**src/rtl/agc_fetch_pkg.sv**
```systemverilog
// Shared types and constants for the AGC instruction fetch unit.
// Fetch FSM encodings, the EXTEND prefix opcode and the decode-register layout.
package agc_fetch_pkg;

  typedef enum logic [1:0] {
    FETCH_RUN  = 2'd0,
    FETCH_WAIT = 2'd1,
    FETCH_DROP = 2'd2
  } fetch_state_e;

  localparam logic [14:0] EXTEND_OP = 15'o00006;

  localparam int REG_W = 28;

  typedef struct packed {
    logic [14:0] instr;
    logic [11:0] pc;
    logic        extend;
  } reg_t;

  typedef struct packed {
    logic        taken;
    logic [11:0] target;
  } branch_t;

  typedef struct packed {
    logic req;
    logic is_ext;
    logic load;
    logic to_out;
    logic to_hold;
    logic pop;
  } ctrl_t;

  function automatic logic [11:0] pc_inc(input logic [11:0] pc);
    return pc + 12'd1;
  endfunction

endpackage

```
**src/rtl/agc_fetch_reg.sv**
```systemverilog
// Enabled register with asynchronous active-low reset to a parameterised value.
// Used for the fetch pc and the single-entry decode hold buffer.
module agc_fetch_reg #(
  parameter int               WIDTH     = 28,
  parameter logic [WIDTH-1:0] RESET_VAL = '0
) (
  input  logic             clk,
  input  logic             rst_l,
  input  logic             en,
  input  logic [WIDTH-1:0] d,
  output logic [WIDTH-1:0] q
);

  always_ff @(posedge clk or negedge rst_l) begin
    if (!rst_l) begin
      q <= RESET_VAL;
    end else if (en) begin
      q <= d;
    end
  end

endmodule

```
**src/rtl/agc_fetch.sv**
```systemverilog
// AGC fetch unit: one outstanding memory request, EXTEND prefix folding,
// decode output register backed by a one-entry hold buffer for stall.
//
// state | meaning
// RUN   | no request outstanding; issue next fetch when hold buffer is empty
// WAIT  | one request outstanding, response will be used
// DROP  | one request outstanding, response squashed by a flush
module agc_fetch
  import agc_fetch_pkg::*;
#(
  parameter logic [11:0] RESET_PC    = 12'o4000,
  parameter logic [14:0] EXTEND_WORD = EXTEND_OP
) (
  input  logic        clk,
  input  logic        rst_l,
  input  logic        stall,
  input  logic        flush,
  input  logic [11:0] branch_target,
  output logic        imem_req,
  output logic [11:0] imem_addr,
  input  logic        imem_ack,
  input  logic [14:0] imem_rdata,
  output logic        valid_D,
  output logic [14:0] instr_D,
  output logic [11:0] pc_D,
  output logic        extend_D
);

  localparam logic [1:0] S_RUN  = FETCH_RUN;
  localparam logic [1:0] S_WAIT = FETCH_WAIT;
  localparam logic [1:0] S_DROP = FETCH_DROP;

  logic [1:0]  state, state_nxt;
  logic [11:0] pc, pc_nxt, req_pc;
  logic        pc_en;
  logic        ext_pending;
  logic        hold_valid;
  logic        valid_q;
  reg_t        hold_q, incoming, out_q;
  branch_t     br;
  ctrl_t       ctrl;

  assign br       = '{taken: flush, target: branch_target};
  assign incoming = '{instr: imem_rdata, pc: req_pc, extend: ext_pending};

  // Requests are combinational so a 1-cycle memory sustains one word per 2 cycles.
  always_comb begin
    ctrl         = '0;
    ctrl.req     = rst_l && !br.taken && (state == S_RUN) && !hold_valid;
    ctrl.is_ext  = (imem_rdata == EXTEND_WORD);
    ctrl.load    = !br.taken && (state == S_WAIT) && imem_ack && !ctrl.is_ext;
    ctrl.pop     = !br.taken && !stall && hold_valid;
    ctrl.to_hold = ctrl.load && (stall ? valid_q : hold_valid);
    ctrl.to_out  = ctrl.load && !ctrl.to_hold;
  end

  always_comb begin
    state_nxt = state;
    case (state)
      S_RUN:   if (ctrl.req) state_nxt = S_WAIT;
      S_WAIT: begin
        if (br.taken)     state_nxt = S_DROP;
        else if (imem_ack) state_nxt = S_RUN;
      end
      S_DROP:  if (!br.taken && imem_ack) state_nxt = S_RUN;
      default: state_nxt = S_RUN;
    endcase
  end

  always_ff @(posedge clk or negedge rst_l) begin
    if (!rst_l) begin
      state <= S_RUN;
    end else begin
      state <= state_nxt;
    end
  end

  assign pc_en  = br.taken || ctrl.req;
  assign pc_nxt = br.taken ? br.target : pc_inc(pc);

  agc_fetch_reg #(
    .WIDTH    (12),
    .RESET_VAL(RESET_PC)
  ) u_pc (
    .clk  (clk),
    .rst_l(rst_l),
    .en   (pc_en),
    .d    (pc_nxt),
    .q    (pc)
  );

  always_ff @(posedge clk or negedge rst_l) begin
    if (!rst_l) begin
      req_pc <= '0;
    end else if (ctrl.req) begin
      req_pc <= pc;
    end
  end

  // An EXTEND response arms the flag; the next kept response consumes it.
  always_ff @(posedge clk or negedge rst_l) begin
    if (!rst_l) begin
      ext_pending <= 1'b0;
    end else if (br.taken) begin
      ext_pending <= 1'b0;
    end else if ((state == S_WAIT) && imem_ack) begin
      ext_pending <= ctrl.is_ext;
    end
  end

  agc_fetch_reg #(
    .WIDTH    (REG_W),
    .RESET_VAL('0)
  ) u_hold (
    .clk  (clk),
    .rst_l(rst_l),
    .en   (ctrl.to_hold),
    .d    (incoming),
    .q    (hold_q)
  );

  always_ff @(posedge clk or negedge rst_l) begin
    if (!rst_l) begin
      hold_valid <= 1'b0;
    end else if (br.taken) begin
      hold_valid <= 1'b0;
    end else if (ctrl.to_hold) begin
      hold_valid <= 1'b1;
    end else if (ctrl.pop) begin
      hold_valid <= 1'b0;
    end
  end

  always_ff @(posedge clk or negedge rst_l) begin
    if (!rst_l) begin
      valid_q <= 1'b0;
      out_q   <= '0;
    end else if (br.taken) begin
      valid_q <= 1'b0;
    end else if (ctrl.to_out) begin
      valid_q <= 1'b1;
      out_q   <= incoming;
    end else if (ctrl.pop) begin
      valid_q <= 1'b1;
      out_q   <= hold_q;
    end else if (!stall) begin
      valid_q <= 1'b0;
    end
  end

  assign imem_req  = ctrl.req;
  assign imem_addr = ctrl.req ? pc : '0;
  assign valid_D   = valid_q;
  assign instr_D   = out_q.instr;
  assign pc_D      = out_q.pc;
  assign extend_D  = out_q.extend;

endmodule

```
**config.mk**
```make
export PLATFORM = ihp-sg13g2
export DESIGN_NAME = agc_fetch
export DESIGN_NICKNAME = d
export VERILOG_FILES = /design/src/rtl/agc_fetch_pkg.sv /design/src/rtl/agc_fetch_reg.sv /design/src/rtl/agc_fetch.sv
export SDC_FILE = /design/constraint.sdc
export NUM_CORES = 1
export LEC_CHECK = 0
export BUFFER_PORTS_ARGS = -buffer_cell sg13g2_buf_2
export CAP_MARGIN = 5
export CORE_MARGIN = 20
export CORE_UTILIZATION = 30
export CTS_BUF_LIST = sg13g2_buf_8
export DETAILED_ROUTE_END_ITERATION = 12
export PLACE_DENSITY_LB_ADDON = 0.12
export REMOVE_ABC_BUFFERS = 1
export SETUP_SLACK_MARGIN = 0.15
export SYNTH_ARGS = -nofsm -noshare
export SYNTH_HDL_FRONTEND = slang
export SYNTH_SLANG_ARGS = --single-unit
```
**constraint.sdc**
```tcl
create_clock -name clk -period 1.49 [get_ports clk]
set_clock_uncertainty 0.1 [all_clocks]
set_input_delay 0.149 -clock clk [delete_from_list [all_inputs] [get_ports clk]]
set_output_delay 0.149 -clock clk [all_outputs]
set_load 0.02 [all_outputs]
```
==> impl_metrics.ini, run 1 <==
[outcome]
status = complete, but fails checks
violations = max-fanout violations

[floorplan]
chipWidth_um = 191.0
die_area_um2 = 36500
pin_count = 74
num_tap_cells = 0
die_h_um = 191.0
initial_utilization_pct = 30.80
rows = 39
core_um2 = 22220

[sta]
drv_fanout = 1
worst_pin_slew_ns = 0.2569
setup_viol = 0
drv_slew = 0
tns_ns = 0
relSlewSlack_pct = 89.75
fmax_mhz = 741.5
grt_setup_unrepaired = yes
final.period_utilization_pct = 90.51
post-route-min-period_ns = 1.349
hold_viol_final = 0

[pwr]
total_power_uw = 6607
p_leak_uw = 0.8999
cellPowerDensity_nw_per_um2 = 765.8
peakVddDrop_v = 0.009939

[final_layout]
final_cell_mix = dfrbpq_1, buf_2, buf_1
nFillCells = 1383
fin_area_um2 = 8627
nNetsFinal = 523
layout_commonest_cell = dfrbpq_1
drive_gt1_share_pct = 27.00
syn_to_final_growth_pct = 26.06
antenna_cells = 0

[routing]
wirelength_metal2_mm = 7.431
drc = 0
routed-via-count = 2957
wl_metal3_mm = 6.937
dr_wl_metal4_um = 34
wl_mm = 14.40
dr.max_layer_used = Metal4
first_iter_violations = 74
dr.pass1.iters = 4
antenna_left = 0
viasPerCell = 5.914
routedWlPerCell_um = 28.81

[place]
hpwl_mm = 10.97
io_buffers = 73
gp_congestion = 0.5139
post_dp_cell_area_um2 = 7644

[global_routing]
overflow = 0
grt.total_usage_pct = 5.439
grt_pass1_wl_mm = 22.20
grt_max_degree = 17
grt_pass1_vias = 3263
antenna_found_initial = 0

[synthesis]
synth_top_area_share_pct = 60.86
synthCells = 346
syn_avg_cell_area_um2 = 19.78
seq_area_frac_synth_pct = 60.86
ys_types = 27
synth-seq-cells = 85
ys_warn_count = 1
synth_top_area_cell = dfrbpq_1
synthTopCellsByArea = dfrbpq_1, mux2_1, a22oi_1
netlist_area_um2 = 6844

[clock_network]
cts_tree = built
root_buffer = buf_8
clockBufferDepth = 2
cts_buffers = 17
insertion_delay_ns = 0.23
cts.sinks = 85
clk_pin_slew_worst_paths_ns = 0.03
htree_levels = 4

[setup_path]
crit_type = register to output pin
required_ns = 1.24
r2r_slack_ns = 0.16
endpoint_kind = output pin
critPathArrivalTime_ns = 1.10
path_max_fanout = 6
cp-start-kind = register

[hold_path]
hp-class = input port to register

[run]
maxCapViolations = 0
-- worst paths after layout --
| kind | startpoint | endpoint | depth (start not counted) |
|---|---|---|---|
| min in group asynchronous | rst_l | u_pc.q[1] | 1 |
| worst max register to register | hold_valid | req_pc[4] | 10 |
| worst min-delay path | branch_target[11] | u_pc.q[11] | 3 |
| worst max-delay path | hold_valid | imem_addr[4] | 6 |
| max in group asynchronous | rst_l | req_pc[11] | 4 |
| worst min register to register | pc_D[6] | pc_D[6] | 2 |
-- cell type report --
cell class / count / area [um2] / area share [%]
inverters: 39 / 217.7 / 2.524
flip-flops and latches: 85 / 4169 / 48.33
multi-input cells: 203 / 2313 / 26.81
repair buffers: 145 / 1466 / 16.99
clock buffers: 17 / 401.0 / 4.648
clock inverters: 11 / 59.88 / 0.6940
-- what timing repair did --
item                                    CTS  global route
endpoints found under the setup margin   42            69
hold endpoints to repair                  1             0
resized for setup                        31            26
setup buffers                            15            10
hold buffers                              1             0
pin swaps                                 4             5
-- Yosys cell counts, drive strengths merged --
library cell / number
o21ai: 42
mux2: 29
nor2: 16
nand3b: 4
inv: 39
and2: 8
nor4: 5
nor3: 4
nand2b: 7
or2: 4
dfrbpq: 85
a21o: 13
a21oi: 12
nand3: 4
and4: 2
buf: 19
nand2: 10
and3: 1
xnor2: 2
a22oi: 36
or3: 1
nand4: 3
-- metrics by stage --
stage               hold slack [ns]  worst slack [ns]  cells  util (%)
floorplan                    0.1017           -0.3969    327         -
global placement             0.1875          -0.06623    446     34.40
detailed placement           0.1912          -0.09700    446     34.40
CTS                        0.004322            0.1150    490     37.76
global route               0.007321           0.05151    500     38.83
finish                      0.01675            0.1414    500     38.83
-- kinds of logic (layout without fill, tap and decap cells) --
| family | count (synthesis) | in the layout | share of synthesized area [%] |
|---|---|---|---|
| buf+inv | 58 | 212 | 6.231 |
| compound gates | 103 | 103 | 15.28 |
| mux | 29 | 29 | 7.690 |
| simple gates | 69 | 69 | 9.519 |
| flops | 85 | 85 | 60.86 |
| xor+xnor | 2 | 2 | 0.4243 |
-- per-layer routing --
| layer | vias up | global-route usage [%] |
|---|---|---|
| Metal5 | - | 0 |
| Metal4 | 0 | 0 |
| Metal3 | 13 | 9.429 |
| Metal2 | 1356 | 12.67 |
| Metal1 | 1588 | - |
-- registers in the layout (all words and copies together) (netlist names) --
signal	count
req_pc	12
hold_valid	1
instr_D	15
pc_D	12
ext_pending	1
extend_D	1
state	2
u_pc.q	12
valid_D	1
u_hold.q	28
-- report_power, final --
| group | switching [uW] | internal (uW) | total (uW) |
|---|---|---|---|
| clock | 605 | 853 | 1460 |
| sequential | 204 | 3840 | 4040 |
| combinational | 597 | 510 | 1110 |
-- worst max-delay path: stages, from the launching register on --
cell and delay, ns:
dfrbpq_2 0.19, nor4_2 0.17, nand2_2 0.14, buf_8 0.12
buf_16 0.08, nor2_2 0.08, buf_8 0.10
No activity file was read; power rests on OpenSTA's default activity.
==> run 2: changes to the inputs <==
Settings changed: REMOVE_ABC_BUFFERS 1 to not set.
==> impl_metrics.ini, run 2 (same netlist as run 1, synthesis figures left out) <==
[floorplan]
die_area_um2 = 36500
core_um2 = 22220
pin_count = 74
die_h_um = 191.0
initial_utilization_pct = 30.80
num_tap_cells = 0
rows = 39
chipWidth_um = 191.0

[routing]
dr.pass1.iters = 4
drc = 0
wl_metal3_mm = 6.756
routedWlPerCell_um = 28.07
antenna_left = 0
routed-via-count = 3012
wl_mm = 14.37
viasPerCell = 5.883
wirelength_metal2_mm = 7.507
dr_wl_metal4_um = 106
first_iter_violations = 153

[outcome]
status = complete, but fails checks
violations = max-fanout violations

[setup_path]
r2r_slack_ns = 0.21
path_max_fanout = 6
cp-start-kind = register
endpoint_kind = output pin
rr_worst_depth = 11
crit-reg2reg-launch = state[0]
required_ns = 1.24
crit_type = register to output pin
rr_endpoint = valid_D
critPathArrivalTime_ns = 1.09

[sta]
worst_pin_slew_ns = 0.2492
drv_slew = 0
tns_ns = 0
hold_viol_final = 0
post-route-min-period_ns = 1.337
final.setup.worst_slack_ns = 0.1535
fmax_mhz = 748.2
relSlewSlack_pct = 90.06
final.period_utilization_pct = 89.70
grt_setup_unrepaired = yes
drv_fanout = 1
setup_viol = 0

[pwr]
cellPowerDensity_nw_per_um2 = 755.4
p_leak_uw = 0.8898
total_power_uw = 6650
peakVddDrop_v = 0.004225

[final_layout]
final_cell_mix = dfrbpq_1, buf_2, buf_1
nNetsFinal = 535
multiInputGateArea_um2 = 2306
layout_commonest_cell = dfrbpq_1
largest_reg_flops = 28
regArea_um2 = 4168
syn_to_final_growth_pct = 28.63
fin_area_um2 = 8803
antenna_cells = 0
drive_gt1_share_pct = 26.37
regMostFlops = u_hold.q
nFillCells = 1402

[place]
io_buffers = 73
post_dp_cell_area_um2 = 7682
hpwl_mm = 10.80
gp_congestion = 0.5014
dp_worst_setup_slack_ns = 0.01689

[global_routing]
antenna_found_initial = 0
grt_pass1_vias = 3254
grt_pass1_wl_mm = 21.97
grt_max_degree = 17
grt.total_usage_pct = 5.425
overflow = 0

[clock_network]
clockBufferDepth = 2
insertion_delay_ns = 0.23
clk_pin_slew_worst_paths_ns = 0.03
cts_tree = built
cts_buffers = 17
root_buffer = buf_8
cts.sinks = 85
htree_levels = 4

[hold_path]
holdCritStartpoint = branch_target[11]
holdPathEnd = u_pc.q[11]
hold_depth = 3
hp-class = input port to register

[synthesis]
synth_fp_nets = 378

[run]
maxCapViolations = 0
run 2: cell count changes in the layout (fill, tap and decap cells not counted), moves of 2 or more:
| cell | change |
|---|---|
| buf_2 | -3 |
| buf_8 | +9 |
| buf_1 | +8 |
| buf_4 | -2 |
run 2: area by class of cell:
class                      count  area share, %
clock buffer                  17          4.555
clock inverter                11         0.6801
inverter                      39          2.473
multi-input combinational    203          26.20
sequential                    85          47.34
timing repair buffer         157          18.76
run 2: timing repair:
item | in CTS | in global routing
hold endpoints to repair | 3 | 0
gates cloned | 0 | 0
pin swaps | 8 | 5
resized for setup | 36 | 19
setup buffers | 21 | 17
hold buffers | 2 | 0
setup endpoints to repair | 33 | 69
run 2: how the worst max path moves through the flow:
stage,from,endpoint,slack (ns),cells after the start
after detailed placement,imem_rdata[3],instr_D[9],0.02,8
after CTS,state[1],imem_addr[8],0.12,7
after global placement,imem_rdata[3],instr_D[14],0.03,8
final,state[1],imem_addr[5],0.15,7
after global routing,state[1],imem_addr[5],0.06,7
after floorplan,state[1],u_hold.q[10],0.28,7
run 2: stage by stage:
stage               hold slack, ns  std cells  util, %
detailed placement          0.1930        444    34.57
global placement            0.1887        444    34.57
CTS                       0.007220        495    38.58
floorplan                   0.1460        346        -
global route              0.001281        512    39.62
finish                     0.01770        512    39.62
run 2: critical path, cell delays in order, from the launching register on:
cell and delay, ns:
dfrbpq_1 0.18, buf_2 0.08, nor4_2 0.11, nand2_2 0.11
buf_4 0.10, buf_8 0.08, nor2_2 0.09, buf_8 0.10
run 2: where the power goes:
group / internal (uW) / switching (uW)
clock: 853 / 613
combinational: 529 / 607
sequential: 3840 / 211
total: 5220 / 1430
run 2: per-layer routing:
layer,GRT usage (%),share of wire (%),up-vias
Metal1,-,-,1609
Metal2,13.03,52,1376
Metal5,0,0,-
Metal4,0,0.74,0
Metal3,9.106,47,27
==> run 3: changes to the inputs <==
Settings changed: CTS_BUF_LIST sg13g2_buf_8 to sg13g2_buf_16.
==> impl_metrics.ini, run 3 (same netlist as run 1, synthesis figures left out) <==
[sta]
setup_viol = 0
worst_pin_slew_ns = 0.3767
grt_setup_unrepaired = yes
post-route-min-period_ns = 1.352
drv_slew = 0
drv_fanout = 1
fmax_mhz = 739.4
tns_ns = 0
relSlewSlack_pct = 84.97
hold_viol_final = 0
final.setup.worst_slack_ns = 0.1375
final.period_utilization_pct = 90.77
worst_hold_slack_ns = 0.03514

[clock_network]
cts.sinks = 85
insertion_delay_ns = 0.21
root_buffer = buf_16
htree_levels = 4
cts_tree = built
cts_buffers = 17
clk_pin_slew_worst_paths_ns = 0.02
clockBufferDepth = 2

[routing]
routed-via-count = 3019
wl_metal3_mm = 6.685
antenna_left = 0
drc = 0
viasPerCell = 5.885
wirelength_metal2_mm = 7.564
dr_wl_metal4_um = 125
first_iter_violations = 126
wl_mm = 14.38
dr.pass1.iters = 4
routedWlPerCell_um = 28.03

[synthesis]
synth_fp_nets = 378

[run]
maxCapViolations = 0

[pwr]
peakVddDrop_v = 0.003630
p_leak_uw = 0.8796
cellPowerDensity_nw_per_um2 = 828.7

[global_routing]
grt_pass1_wl_mm = 21.82
overflow = 0
grt_pass1_vias = 3218
grt_max_degree = 17
antenna_found_initial = 0
grt.total_usage_pct = 5.382

[setup_path]
critPathArrivalTime_ns = 1.10
crit-reg2reg-launch = state[0]
r2r_slack_ns = 0.16
rr_endpoint = req_pc[5]
path_max_fanout = 6
endpoint_kind = output pin
crit_type = register to output pin
required_ns = 1.24
cp-start-kind = register
rr_worst_depth = 10

[floorplan]
num_tap_cells = 0
chipWidth_um = 191.0
rows = 39
die_area_um2 = 36500
initial_utilization_pct = 30.80
pin_count = 74
die_h_um = 191.0
core_um2 = 22220

[final_layout]
syn_to_final_growth_pct = 34.07
nNetsFinal = 536
nFillCells = 1362
regMostFlops = u_hold.q
antenna_cells = 0
layout_commonest_cell = dfrbpq_1
fin_cells = 513
final_util_pct = 41.30
largest_reg_flops = 28
final_cell_mix = dfrbpq_1, buf_2, buf_1
drive_gt1_share_pct = 25.34

[outcome]
violations = max-fanout violations
status = complete, but fails checks

[place]
hpwl_mm = 10.80
dp_worst_setup_slack_ns = 0.01689
io_buffers = 73
dp_cells = 444
gp_congestion = 0.5014

[hold_path]
hp-class = input port to register
hold_depth = 3
holdCritStartpoint = branch_target[11]
holdPathEnd = u_pc.q[11]
run 3: cell count changes in the layout (fill, tap and decap cells not counted):
cell | before | now
nor2_1 | 7 | 8
nor2_2 | 9 | 8
dlygate4sd3_1 | 2 | 3
buf_16 | 0 | 18
a21oi_2 | 1 | 2
buf_8 | 37 | 17
buf_1 | 58 | 62
a21oi_1 | 11 | 10
dfrbpq_2 | 2 | 1
dfrbpq_1 | 83 | 84
buf_2 | 72 | 70
run 3: worst max-delay path by stage:
stage | start | endpoint | slack, ns | cells past startpoint
2_1_floorplan | state[1] | u_hold.q[10] | 0.28 | 7
3_3_place_gp | imem_rdata[3] | instr_D[14] | 0.03 | 8
3_5_place_dp | imem_rdata[3] | instr_D[9] | 0.02 | 8
4_1_cts | hold_valid | imem_addr[8] | 0.12 | 6
5_1_grt | state[1] | imem_addr[5] | 0.06 | 7
6_report | state[0] | imem_addr[5] | 0.14 | 6
run 3: final cells by class:
| cell class | instances | area [um2] | share of cell area [%] |
|---|---|---|---|
| flip-flops and latches | 85 | 4166 | 45.40 |
| multi-input cells | 203 | 2308 | 25.15 |
| repair buffers | 158 | 1653 | 18.01 |
| clock buffers | 17 | 771.1 | 8.404 |
| inverters | 39 | 217.7 | 2.373 |
| clock inverters | 11 | 59.88 | 0.6526 |
run 3: where the power goes:
group | switching (uW) | internal [uW] | total [uW]
combinational | 607 | 533 | 1140
sequential | 210 | 3840 | 4050
clock | 747 | 1670 | 2410
run 3: what timing repair did:
item                       CTS  global route
resized for setup           27            21
hold endpoints to repair     2             0
pin swaps                    3             4
hold buffers                 3             0
setup endpoints to repair   23            68
setup buffers               13            25
run 3: per-layer routing:
metal | vias to the layer above | share of wire, % | global-route usage [%]
Metal3 | 26 | 46 | 8.964
Metal2 | 1375 | 53 | 13.02
Metal4 | 2 | 0.87 | 0
Metal1 | 1616 | - | -
Metal5 | - | 0.042 | 0
run 3: worst max-delay path, stage by stage (launching register included):
cell	delay (ns)
dfrbpq_1	0.21
nor4_2	0.17
nand2_2	0.13
buf_8	0.11
buf_16	0.07
nor2_2	0.09
buf_8	0.10
run 3: per-stage QoR:
step	power, uW	cell area [um2]
after floorplan	4607	6844
after global placement	5126	7682
after detailed placement	5137	7682
after CTS	7639	8796
after global routing	7904	9175
final	7604	9175
